===== src/rtl/cpu_types_pkg.sv =====
// ---------------------------------------------------------------------------
// cpu_types_pkg
// Shared CPU type definitions used by the memory-stage controller.
//   word_t      : 32-bit data word
//   mem_state_t : memory-stage access state (IDLE / WAIT / DONE)
//   SC_SUCCESS  : value returned to the register file by a successful SC
// ---------------------------------------------------------------------------
package cpu_types_pkg;

    localparam int WORD_W = 32;

    typedef logic [WORD_W-1:0] word_t;

    // IDLE : no access outstanding, a new request may be issued this cycle
    // WAIT : request issued, waiting for the cache to answer with dhit
    // DONE : access served but the instruction is still frozen in EX/MEM
    typedef enum logic [1:0] {
        IDLE = 2'd0,
        WAIT = 2'd1,
        DONE = 2'd2
    } mem_state_t;

    localparam word_t SC_SUCCESS = 32'h1;

endpackage


===== src/rtl/link_reg.sv =====
// ---------------------------------------------------------------------------
// link_reg
// LL/SC link register: remembers the word address reserved by the last LL
// and drops the reservation on SC completion, on a local store to the linked
// word, or on a coherence invalidate of that word.
// Ports:
//   CLK, nRST      : clock, asynchronous active-low reset
//   set_i          : an LL completed this cycle
//   setAddr_i      : address of that LL
//   scClear_i      : an SC completed (success or fail) this cycle
//   storeHit_i     : a plain store completed this cycle
//   storeAddr_i    : address of that store
//   snoopInv_i     : coherence invalidate this cycle
//   snoopAddr_i    : invalidated word address
//   linkValid_o    : reservation is held
//   linkAddr_o     : reserved word address
// ---------------------------------------------------------------------------
module link_reg #(
    parameter int ADDR_W = 32
) (
    input  logic              CLK,
    input  logic              nRST,
    input  logic              set_i,
    input  logic [ADDR_W-1:0] setAddr_i,
    input  logic              scClear_i,
    input  logic              storeHit_i,
    input  logic [ADDR_W-1:0] storeAddr_i,
    input  logic              snoopInv_i,
    input  logic [ADDR_W-1:0] snoopAddr_i,
    output logic              linkValid_o,
    output logic [ADDR_W-1:0] linkAddr_o
);

    logic              linkValid_q, linkValid_d;
    logic [ADDR_W-1:0] linkAddr_q, linkAddr_d;

    // A new LL beats every clear in the same cycle, but a snoop that hits the
    // freshly linked address must still kill the reservation, otherwise the
    // invalidate would be lost.
    always_comb begin
        linkValid_d = linkValid_q;
        linkAddr_d  = linkAddr_q;
        if (set_i) begin
            linkAddr_d  = setAddr_i;
            linkValid_d = ~(snoopInv_i && (snoopAddr_i == setAddr_i));
        end else if (scClear_i
                  || (storeHit_i && (storeAddr_i == linkAddr_q))
                  || (snoopInv_i && (snoopAddr_i == linkAddr_q))) begin
            linkValid_d = 1'b0;
        end
    end

    always_ff @(posedge CLK or negedge nRST) begin
        if (!nRST) begin
            linkValid_q <= 1'b0;
            linkAddr_q  <= '0;
        end else begin
            linkValid_q <= linkValid_d;
            linkAddr_q  <= linkAddr_d;
        end
    end

    assign linkValid_o = linkValid_q;
    assign linkAddr_o  = linkAddr_q;

endmodule


===== src/rtl/mem_access_ctrl.sv =====
// ---------------------------------------------------------------------------
// mem_access_ctrl
// Memory-stage controller between EX/MEM and MEM/WB. Issues data-cache
// requests for the EX/MEM instruction, stalls the pipeline until dhit,
// captures load data for MEM/WB, keeps the LL/SC link and the sticky halt.
// Ports:
//   CLK, nRST               : clock, asynchronous active-low reset
//   valid_i..halt_i         : decoded EX/MEM instruction controls
//   addr_i, store_i         : effective address and store data
//   freeze, flush           : hazard-unit controls for EX/MEM
//   dhit, dmemload          : cache completion and read data
//   snoop_inv, snoop_addr   : coherence invalidate
//   dmemREN/WEN/addr/store  : cache request
//   mem_stall               : freeze IF..EX/MEM while the access is pending
//   dmem_load_o             : load value to MEM/WB
//   halt_o                  : sticky halt
// ---------------------------------------------------------------------------
module mem_access_ctrl
    import cpu_types_pkg::*;
#(
    parameter int ADDR_W     = 32,
    parameter bit HALT_DRAIN = 1'b1
) (
    input  logic              CLK,
    input  logic              nRST,
    input  logic              valid_i,
    input  logic              dREN_i,
    input  logic              dWEN_i,
    input  logic              ll_i,
    input  logic              sc_i,
    input  logic              halt_i,
    input  logic [ADDR_W-1:0] addr_i,
    input  logic [ADDR_W-1:0] store_i,
    input  logic              freeze,
    input  logic              flush,
    input  logic              dhit,
    input  logic [ADDR_W-1:0] dmemload,
    input  logic              snoop_inv,
    input  logic [ADDR_W-1:0] snoop_addr,
    output logic              dmemREN,
    output logic              dmemWEN,
    output logic [ADDR_W-1:0] dmemaddr,
    output logic [ADDR_W-1:0] dmemstore,
    output logic              mem_stall,
    output logic [ADDR_W-1:0] dmem_load_o,
    output logic              halt_o
);

    mem_state_t        state_q, state_d;
    logic [ADDR_W-1:0] loadBuf_q, loadBuf_d;
    logic              halt_q, halt_d;

    logic              linkValid;
    logic [ADDR_W-1:0] linkAddr;

    logic              need;
    logic              scFail;
    logic              issueIdle;
    logic              reqActive;
    logic              hitAccepted;
    logic              scFailNow;
    logic              haltSet;
    logic [ADDR_W-1:0] hitValue;

    // Request qualification. nRST is folded into need so that the
    // combinational request path drops the moment reset is asserted, not
    // only once the state register has been cleared.
    always_comb begin
        need        = nRST & valid_i & (dREN_i | dWEN_i) & ~flush & ~halt_q;
        scFail      = sc_i & ~(linkValid & (linkAddr == addr_i));
        issueIdle   = (state_q == IDLE) & need & ~scFail;
        reqActive   = issueIdle | ((state_q == WAIT) & need);
        hitAccepted = reqActive & dhit;
        scFailNow   = (state_q == IDLE) & need & scFail;
        hitValue    = sc_i ? ADDR_W'(SC_SUCCESS) : dmemload;
    end

    // Cache request and stall outputs. DONE never drives a request, which is
    // what prevents a re-issue while the served instruction sits frozen.
    always_comb begin
        dmemREN     = reqActive & dREN_i;
        dmemWEN     = reqActive & dWEN_i;
        dmemaddr    = reqActive ? addr_i : '0;
        dmemstore   = (reqActive & dWEN_i) ? store_i : '0;
        mem_stall   = reqActive & ~dhit;
        dmem_load_o = hitAccepted ? hitValue
                    : (scFailNow ? '0 : loadBuf_q);
    end

    // Next-state logic. Losing need while in WAIT means the instruction was
    // flushed, so the outstanding request is simply abandoned.
    always_comb begin
        state_d = state_q;
        case (state_q)
            IDLE: begin
                if (issueIdle) begin
                    if (dhit) state_d = freeze ? DONE : IDLE;
                    else      state_d = WAIT;
                end
            end
            WAIT: begin
                if (!need)     state_d = IDLE;
                else if (dhit) state_d = freeze ? DONE : IDLE;
            end
            DONE: begin
                if (!freeze || flush) state_d = IDLE;
            end
            default: state_d = IDLE;
        endcase
    end

    // Load buffer keeps the last value so MEM/WB sees it stable across
    // freeze. A failing SC writes 0 so its result also holds steady.
    always_comb begin
        loadBuf_d = loadBuf_q;
        if (hitAccepted && (dREN_i || sc_i)) loadBuf_d = hitValue;
        else if (scFailNow)                  loadBuf_d = '0;
    end

    // With HALT_DRAIN the halt waits until nothing is in flight or about to
    // be issued, so an access is never cut off halfway.
    always_comb begin
        haltSet = valid_i & halt_i & ~flush & ~freeze
                & (HALT_DRAIN ? ((state_q == IDLE) & ~need) : 1'b1);
        halt_d  = halt_q | haltSet;
    end

    always_ff @(posedge CLK or negedge nRST) begin
        if (!nRST) begin
            state_q   <= IDLE;
            loadBuf_q <= '0;
            halt_q    <= 1'b0;
        end else begin
            state_q   <= state_d;
            loadBuf_q <= loadBuf_d;
            halt_q    <= halt_d;
        end
    end

    assign halt_o = halt_q;

    link_reg #(
        .ADDR_W (ADDR_W)
    ) uLinkReg (
        .CLK         (CLK),
        .nRST        (nRST),
        .set_i       (hitAccepted & ll_i & dREN_i),
        .setAddr_i   (addr_i),
        .scClear_i   ((hitAccepted & sc_i) | scFailNow),
        .storeHit_i  (hitAccepted & dWEN_i & ~sc_i),
        .storeAddr_i (addr_i),
        .snoopInv_i  (snoop_inv),
        .snoopAddr_i (snoop_addr),
        .linkValid_o (linkValid),
        .linkAddr_o  (linkAddr)
    );

endmodule


===== config.mk =====
export PLATFORM = asap7
export DESIGN_NAME = mem_access_ctrl
export DESIGN_NICKNAME = d
export VERILOG_FILES = /design/src/rtl/cpu_types_pkg.sv /design/src/rtl/link_reg.sv /design/src/rtl/mem_access_ctrl.sv
export SDC_FILE = /design/constraint.sdc
export NUM_CORES = 1
export LEC_CHECK = 0
export CORE_MARGIN = 1.5
export CORE_UTILIZATION = 60
export CORNER = TC
export CTS_BUF_LIST = BUFx16f_ASAP7_75t_R
export CTS_CLUSTER_DIAMETER = 40
export CTS_CLUSTER_SIZE = 30
export DETAILED_ROUTE_END_ITERATION = 16
export DONT_BUFFER_PORTS = 1
export HOLD_SLACK_MARGIN = 15.0
export PLACE_DENSITY = 0.78
export SYNTH_ARGS = -nofsm -noshare
export SYNTH_HDL_FRONTEND = slang
export SYNTH_SLANG_ARGS = --single-unit

===== constraint.sdc =====
# times in ps, capacitances in fF
create_clock -name CLK -period 600 [get_ports CLK]
set_input_delay 30 -clock CLK [delete_from_list [all_inputs] [get_ports CLK]]
set_output_delay 30 -clock CLK [all_outputs]
set_load 1 [all_outputs]

==> results of run 1 <==
-- per-stage QoR --
step	total power (W)	setup WS, ps
after detailed placement	0.000139	138
after CTS	0.000322	84.0
after global placement	0.000139	145
after global routing	0.000329	69.3
final	0.000322	81.7
after floorplan	0.000140	212
-- sequential cells by signal (all words and copies together) (netlist names) --
signal	cells
state_q	2
halt_o	1
uLinkReg.linkAddr_o	32
uLinkReg.linkValid_o	1
loadBuf_q	32
-- cell usage in the layout, fill, tap and decap left out --
cell type    instances
BUFx8                1
AND2x2              40
XNOR2x1             16
AO221x1              4
OAI22x1             10
OR2x2                2
BUFx16f              9
AND5x1               1
AND3x1              67
OA211x2              3
XNOR2x2             34
AO22x1              16
BUFx6f               2
AO222x2              1
AOI21x1             35
INVx5                2
XOR2x2              10
OA21x2              32
INVx1               40
OR4x1               21
OAI21x1              3
DFFASRHQNx1         68
NOR2x1               4
OA222x2              1
INVx4                1
AO21x2              18
BUFx3                3
BUFx2              137
OR5x1               15
AO211x2              1
NAND2x1             37
INVx2                4
TIEHIx1             68
AO21x1              52
INVx3                1
AND4x1              31
-- final cells by class --
cell class                 instances  area (um2)
clock inverter                     7       0.539
inverter                          41        1.81
timing repair buffer             143        10.7
tie                               68        2.97
fill                             661        34.6
multi-input combinational        454        49.3
clock buffer                       9        2.89
tap                               84        2.45
sequential                        68        25.8
-- worst paths after layout --
check	to	slack, ps	cells after the start
max	dmem_load_o[0]	82	7
min	loadBuf_q[9]	19	3
max reg2reg	uLinkReg.linkAddr_o[3]	131	9
min reg2reg	loadBuf_q[4]	71	2
max in group asynchronous	uLinkReg.linkAddr_o[30]	494	4
min in group asynchronous	loadBuf_q[15]	21	3
-- cells by family after synthesis --
kind of cell    count (synthesis)  share of synthesized area, %
flops                          68                          31.8
xor+xnor                       60                          12.2
buf+inv                        91                          7.29
other cells                     1                        0.0540
simple gates                  218                          25.0
compound gates                176                          23.6
-- report_power, final --
part	internal, W	switching, W
sequential	0.000112	0
combinational	0.0000192	0.0000176
clock	0.000107	0.0000656
-- metal layers --
metal | global-route usage [%] | routed length [um] | up-vias
M6 | 0 | 0 | 0
M7 | 0 | 0 | -
M3 | 25.5 | 1090 | 764
M4 | 7.37 | 456 | 208
M2 | 27.4 | 679 | 3611
M1 | - | - | 2448
M5 | 7.71 | 227 | 0
-- timing repair --
item	in CTS	in global routing
setup endpoints to repair	0	0
hold endpoints to repair	135	0
hold buffers	138	0
-- worst register-to-register path: stages, from the launching register on --
cell	delay, ps
DFFASRHQNx1	76
XNOR2x1	33
OR4x1	40
OR5x1	42
OR5x1	64
AO211x2	67
BUFx6f	58
NAND2x1	29
OA21x2	24
BUFx2	17
==> impl_metrics.py, run 1 <==
metrics = {
    "outcome": {
        "status": "complete, no violations",
    },
    "timing": {
        "rsz0062_at_grt": "no",
        "skew_ps": 3.27,
        "worstMarginPinSlew_ps": 246,
        "finalSetupTns_ps": 0,
        "holdWs_ps": 18.7,
        "max-slew-margin-rel_pct": 23.2,
        "final_hold_viol_count": 0,
        "fin_crit_ps": 518,
        "setup_viol_count_final": 0,
        "finalCritPeriodShare_pct": 86.4,
        "slew_viol_final": 0,
        "max_freq_mhz": 1930,
    },
    "pwr": {
        "peakVddDrop_mv": 1.85,
        "p_leak_nw": 89.2,
        "p_per_area_nw_per_um2": 3340,
    },
    "job": {
        "maxCapViolCount": 0,
    },
    "yosys": {
        "ys_seq_elements": 68,
        "synthCells": 614,
        "yosys_most_used_dff": "DFFASRHQNx1",
        "netlist_area_um2": 81.0,
        "synth_top_area_cell": "DFFASRHQNx1",
        "synthMostInstantiatedCell": "DFFASRHQNx1",
        "synth_top_area_share_pct": 31.8,
        "synthTopCellsByArea": "DFFASRHQNx1 (32%), AND3x1 (7.2%), XNOR2x2 (6.7%)",
        "seq_area_frac_synth_pct": 31.8,
        "synth_warnings": 1,
        "async_flop_share_pct": 100,
        "synth.distinct_cells": 31,
        "synth.avg_cell_area_um2": 0.132,
        "synth_common_cells": "DFFASRHQNx1 (68), AND3x1 (67), AO21x1 (52)",
    },
    "layout": {
        "postLayoutCoreUtil_pct": 73.6,
        "instances_no_fill": 874,
        "diodes": 0,
        "postLayoutCellArea_um2": 96.5,
        "final_layout_size_suffix_gt1_share_pct": 38.2,
        "area_delta_synth_final_pct": 19.0,
        "nets": 925,
    },
    "critical_path": {
        "path_buf_inv": 0,
        "worstPathArrival_ps": 488,
        "cp-end-kind": "output port",
        "crit_fanout": 34,
        "path_delay_family": "simple AND/OR/NAND/NOR gates",
        "worstSetupPathType": "reg2out",
        "r2r_start": "uLinkReg.linkAddr_o[2]",
        "path_cells": "XNOR2x1, OR4x1, OR5x1, OR5x1, AO21x1, AND3x1, AO21x1",
        "cp_slowest_cell": "AO21x1",
        "required_ps": 570,
        "critPathLaunch": "uLinkReg.linkAddr_o[10]",
        "start_kind": "register",
        "max_stage_delay_ps": 108,
    },
    "drt": {
        "drc": 0,
        "vias": 7031,
        "first_pass_iters": 4,
        "via_per_inst": 8.04,
        "drt-total-wl_um": 2450,
        "wl_per_cell_um": 2.81,
        "drtIter0Drc": 202,
        "ant_nets": 0,
    },
    "grt": {
        "grtUsageTotal_pct": 13.7,
        "gr-total-overflow": 0,
        "grt_max_degree": 65,
        "grt_pass1_wl_um": 3680,
        "grt_pass1_vias": 6693,
    },
    "placement": {
        "portBuffers": 0,
        "dp_cells": 720,
        "routabilityCongestion": 0.605,
        "place_area_um2": 82.9,
        "dp_hpwl_um": 1720,
    },
    "clocking": {
        "clockBufferDepth": 2,
        "cts_setup_buffers": 0,
        "clock-sinks": 68,
        "clkLatencyLatePin_ps": 47,
        "path_clk_slew_ps": 11,
        "htreeDepth": 3,
        "cts_inserted_buffers": 9,
        "tritoncts": "built",
        "cts_root_buffer": "BUFx16f",
    },
    "floorplan": {
        "core_um2": 131,
        "ioPinCount": 240,
        "dieWidth_um": 14.6,
        "die_y_um": 14.6,
        "design.die.area_um2": 214,
        "fp-row-count": 42,
        "initial_core_util_pct": 61.8,
    },
    "hold_path": {
        "hold_class": "in2reg",
        "worstHoldStart": "dREN_i",
    },
}
(Power assumes the default switching activity.)
==> inputs of run 2 (changes only) <==
ABC_AREA = 1   (was default)
CELL_PAD_IN_SITES_DETAIL_PLACEMENT = 0   (was default)
CELL_PAD_IN_SITES_GLOBAL_PLACEMENT = 1   (was default)
CORE_UTILIZATION = 53   (was 60)
PLACE_DENSITY = default   (was 0.78)
PLACE_DENSITY_LB_ADDON = 0.1   (was default)
==> impl_metrics.py, run 2 <==
metrics = {
    "floorplan": {
        "ioPinCount": 240,
        "fp-row-count": 49,
        "core_um2": 177,
        "design.die.area_um2": 270,
        "initial_core_util_pct": 53.9,
        "die_y_um": 16.4,
        "dieWidth_um": 16.4,
    },
    "timing": {
        "holdWs_ps": 17.6,
        "max-slew-margin-rel_pct": 22.7,
        "final_hold_viol_count": 0,
        "fin_crit_ps": 493,
        "finalCritPeriodShare_pct": 82.1,
        "worstMarginPinSlew_ps": 247,
        "skew_ps": 6.44,
        "slew_viol_final": 0,
        "finalSetupTns_ps": 0,
        "rsz0062_at_grt": "no",
        "setup_viol_count_final": 0,
        "max_freq_mhz": 2030,
    },
    "drt": {
        "vias": 7200,
        "via_per_inst": 7.27,
        "drtIter0Drc": 105,
        "ant_nets": 0,
        "drt-total-wl_um": 2450,
        "drc": 0,
        "wl_per_cell_um": 2.48,
        "first_pass_iters": 3,
    },
    "layout": {
        "nets": 1027,
        "fillers": 993,
        "final_layout_size_suffix_gt1_share_pct": 26.2,
        "area_delta_synth_final_pct": 10.5,
        "final_common_cell": "NOR2x1",
        "postLayoutCoreUtil_pct": 59.5,
        "diodes": 0,
        "instances_no_fill": 990,
        "layout_common_cells": "NOR2x1 (105), AOI21x1 (100), NAND2x1 (90)",
    },
    "placement": {
        "routabilityCongestion": 0.571,
        "portBuffers": 0,
        "dp_hpwl_um": 1790,
        "dp_cells": 891,
    },
    "critical_path": {
        "worstPathArrival_ps": 463,
        "crit_fanout": 94,
        "cp_slowest_cell": "DFFASRHQNx1",
        "path_cells": "XNOR2x2, NOR2x1, NAND2x1, NOR2x1, NAND2x2, NOR3x1, OAI21x1, AOI21x1, BUFx6f, NAND2x1, OA21x2",
        "required_ps": 570,
        "cp-end-kind": "output port",
        "worstSetupPathType": "reg2out",
        "start_kind": "register",
        "reg2reg_depth": 11,
        "max_stage_delay_ps": 76,
    },
    "clocking": {
        "cts_inserted_buffers": 9,
        "tritoncts": "built",
        "cts_root_buffer": "BUFx16f",
        "path_clk_slew_ps": 11,
        "clockBufferDepth": 2,
        "htreeDepth": 3,
        "cts_setup_buffers": 0,
        "clkLatencyLatePin_ps": 50,
        "clock-sinks": 68,
        "postCtsHoldBufs": 83,
    },
    "outcome": {
        "status": "complete, no violations",
    },
    "pwr": {
        "peakVddDrop_mv": 1.94,
        "p_per_area_nw_per_um2": 5550,
        "p_leak_nw": 72.3,
        "p_total_w": 0.000585,
    },
    "hold_path": {
        "hold_class": "in2reg",
        "hold-path-cell-count": 3,
    },
    "grt": {
        "grt_pass1_vias": 6767,
        "grt_max_degree": 100,
        "gr-total-overflow": 0,
        "grtUsageTotal_pct": 10.9,
        "grt_pass1_wl_um": 3670,
    },
    "yosys": {
        "synth.distinct_cells": 38,
        "synth_warnings": 1,
        "synthTopCellsByArea": "DFFASRHQNx1 (27%), AOI21x1 (12%), NOR2x1 (9.6%)",
        "async_flop_share_pct": 100,
        "synth_top_area_cell": "DFFASRHQNx1",
        "synth_common_cells": "NOR2x1 (105), AOI21x1 (100), NAND2x1 (90)",
        "netlist_area_um2": 95.4,
        "synth.avg_cell_area_um2": 0.123,
        "yosys_most_used_dff": "DFFASRHQNx1",
        "ys_seq_elements": 68,
        "synthMostInstantiatedCell": "NOR2x1",
        "seq_area_frac_synth_pct": 27.0,
        "synthCells": 775,
        "synth_top_area_share_pct": 27.0,
    },
    "job": {
        "maxCapViolCount": 0,
    },
}
run 2: worst paths after layout:
path	start	endpoint	slack, ps
hold / removal	flush	halt_o	18
setup reg to reg	uLinkReg.linkAddr_o[14]	loadBuf_q[27]	185
min in group asynchronous	nRST	loadBuf_q[17]	23
hold reg to reg	loadBuf_q[21]	loadBuf_q[21]	77
max in group asynchronous	nRST	uLinkReg.linkAddr_o[12]	491
setup / recovery	uLinkReg.linkAddr_o[14]	dmem_load_o[27]	107
run 2: logic make-up (layout without fill, tap and decap cells):
family                 count (synthesis)  in the layout  share of synthesized area, %
buffers and inverters                143            193                          10.2
AND/OR/NAND/NOR                      339            339                          32.5
other                                  1             68                        0.0458
XOR/XNOR                              53             53                          9.05
flip-flops                            68             68                          27.0
AO/OA/AOI/OAI                        171            171                          21.2
run 2: routing by layer:
layer  vias up  part of all wire (%)  track usage (%)  wire length [um]
M1        2674                     -                -                 -
M4         164                    11             5.13               280
M3         503                    46             21.5              1140
M6           0                     0                0                 0
M7           -                     0                0                 0
M2        3859                    33             21.9               812
M5           0                   8.9             4.72               218
run 2: through the flow:
step           cell area [um2]  worst slack [ps]
2_1_floorplan             98.4               265
3_5_place_dp              96.0               196
3_3_place_gp              96.0               203
5_1_grt                    105               117
4_1_cts                    105               142
6_report                   105               107
run 2: final cells by class:
class	instances	area [um2]	area share, %
clock inverter	7	0.437	0.415
inverter	89	3.91	3.71
tap	98	2.86	2.71
timing repair buffer	88	6.71	6.36
multi-input combinational	563	59.9	56.8
clock buffer	9	2.89	2.74
tie	68	2.97	2.82
sequential	68	25.8	24.5
run 2: power by group:
group | switching (W) | internal, W
clock | 0.0000634 | 0.000106
combinational | 0.000114 | 0.000112
sequential | 0.0000264 | 0.000162
total | 0.000204 | 0.000381
run 2: worst max-delay path: cells and delay by family (launching register included):
kind,cells,cell delay (ps)
AND/OR/NAND/NOR,6,124
flip-flops,1,76
AO/OA/AOI/OAI,3,68
buffers and inverters,1,39
XOR/XNOR,1,37
==> inputs of run 3 (changes only) <==
CORE_UTILIZATION = 49   (was 53)
clock period = 460 ps   (was 600 ps; I/O delays follow)
==> impl_metrics.py, run 3 (synthesis gave the netlist of run 2 again) <==
metrics = {
    "floorplan": {
        "core_um2": 192,
        "die_y_um": 17.0,
        "ioPinCount": 240,
        "design.die.area_um2": 287,
        "initial_core_util_pct": 49.7,
        "dieWidth_um": 17.0,
        "fp-row-count": 51,
    },
    "timing": {
        "skew_ps": 4.54,
        "fin_crit_ps": 443,
        "final_hold_viol_count": 0,
        "worstMarginPinSlew_ps": 186,
        "max_freq_mhz": 2260,
        "holdWs_ps": 16.7,
        "finalSetupTns_ps": 0,
        "rsz0062_at_grt": "no",
        "max-slew-margin-rel_pct": 42.0,
        "finalCritPeriodShare_pct": 96.2,
        "setup_viol_count_final": 0,
        "slew_viol_final": 0,
    },
    "clocking": {
        "clkLatencyLatePin_ps": 48,
        "htreeDepth": 3,
        "cts_setup_buffers": 0,
        "path_clk_slew_ps": 11,
        "cts_root_buffer": "BUFx16f",
        "clockBufferDepth": 2,
        "clock-sinks": 68,
        "tritoncts": "built",
        "cts_inserted_buffers": 9,
    },
    "drt": {
        "vias": 7485,
        "drtIter0Drc": 102,
        "drt-total-wl_um": 2590,
        "drc": 0,
        "wl_m3_um": 1250,
        "first_pass_iters": 4,
        "route.m4.wl_um": 285,
        "via_per_inst": 7.18,
        "ant_nets": 0,
        "wl_per_cell_um": 2.49,
        "wl_m2_um": 853,
    },
    "critical_path": {
        "crit_cells": 10,
        "cp_slowest_cell": "DFFASRHQNx1",
        "cp-end-kind": "output port",
        "path_delay_family": "simple AND/OR/NAND/NOR gates",
        "crit_fanout": 101,
        "start_kind": "register",
        "worstSetupPathType": "reg2out",
        "critPathLaunch": "uLinkReg.linkAddr_o[8]",
        "required_ps": 437,
        "rrSetupSlack_ps": 62,
        "r2r-end": "uLinkReg.linkAddr_o[23]",
        "r2r_start": "uLinkReg.linkAddr_o[8]",
        "max_stage_delay_ps": 76,
        "path_buf_inv": 1,
        "endpoint": "dmemaddr[9]",
        "reg2reg_depth": 12,
        "path_cells": "XNOR2x1, NOR2x1, NAND2x1, NOR2x1, NAND2x2, NOR2x2, AOI21x1, AOI21x1, BUFx6f, AND2x2",
        "worstPathArrival_ps": 420,
    },
    "grt": {
        "grt_max_degree": 102,
        "grt_pass1_wl_um": 3880,
        "gr-total-overflow": 0,
        "grtUsageTotal_pct": 10.7,
        "grt_pass1_vias": 7213,
    },
    "job": {
        "maxCapViolCount": 0,
    },
    "pwr": {
        "peakVddDrop_mv": 2.74,
        "p_per_area_nw_per_um2": 7120,
        "p_total_w": 0.000780,
        "p_leak_nw": 77.1,
    },
    "outcome": {
        "status": "complete, no violations",
    },
    "placement": {
        "portBuffers": 0,
        "dp_hpwl_um": 1880,
        "routabilityCongestion": 0.579,
    },
    "layout": {
        "area_delta_synth_final_pct": 14.7,
        "final_layout_size_suffix_gt1_share_pct": 30.1,
        "final_common_cell": "BUFx2",
        "nets": 1075,
        "diodes": 0,
        "layout_common_cells": "BUFx2 (126), NOR2x1 (105), AOI21x1 (100)",
    },
    "hold_path": {
        "hold_class": "in2reg",
    },
}
-- run 3: worst min-delay path: stages --
cell	delay [ps]
NOR2x1	11
AND4x1	31
NOR2x1	10
-- run 3: final cells by class --
class	count	area, um2
clock inverters	7	0.510
multi-input cells	563	59.9
clock buffers	9	2.89
flip-flops and latches	68	25.8
well taps	102	2.97
repair buffers	136	10.6
inverters	89	3.91
tie cells	68	2.97
fillers	1094	82.3
-- run 3: layer usage --
metal,part of all wire [%],GRT usage [%]
M5,7.8,4.23
M6,0,0
M7,0,0
M4,11,4.71
M2,33,21.4
M3,48,22.0
-- run 3: report_power, final --
| part | switching, W | leakage [nW] | internal [W] |
|---|---|---|---|
| sequential | 0.0000348 | 11.2 | 0.000212 |
| clock | 0.0000855 | 5.14 | 0.000139 |
| combinational | 0.000153 | 60.7 | 0.000155 |
-- run 3: timing repair --
action                                  in CTS  in global routing
hold buffers                               128                  0
endpoints found under the hold margin      136                  0
endpoints found under the setup margin       0                  0
-- run 3: how the worst min path moves through the flow --
stage | cells after the start | startpoint | slack [ps] | end
global route | 3 | sc_i | 17 | loadBuf_q[0]
global placement | 0 | nRST | 4 | loadBuf_q[20]
CTS | 3 | sc_i | 15 | loadBuf_q[0]
finish | 3 | sc_i | 17 | loadBuf_q[0]
floorplan | 0 | nRST | 2 | halt_o
detailed placement | 0 | nRST | 4 | loadBuf_q[24]
-- run 3: metrics by stage --
| stage | util, % | cells | worst slack, ps | instance area (um2) |
|---|---|---|---|---|
| floorplan | - | 842 | 132 | 98.4 |
| global placement | 50.3 | 898 | 83.3 | 96.6 |
| detailed placement | 50.3 | 898 | 79.3 | 96.6 |
| CTS | 57.1 | 1042 | 31.8 | 109 |
| global route | 57.1 | 1042 | 5.27 | 109 |
| finish | 57.1 | 1042 | 17.3 | 109 |
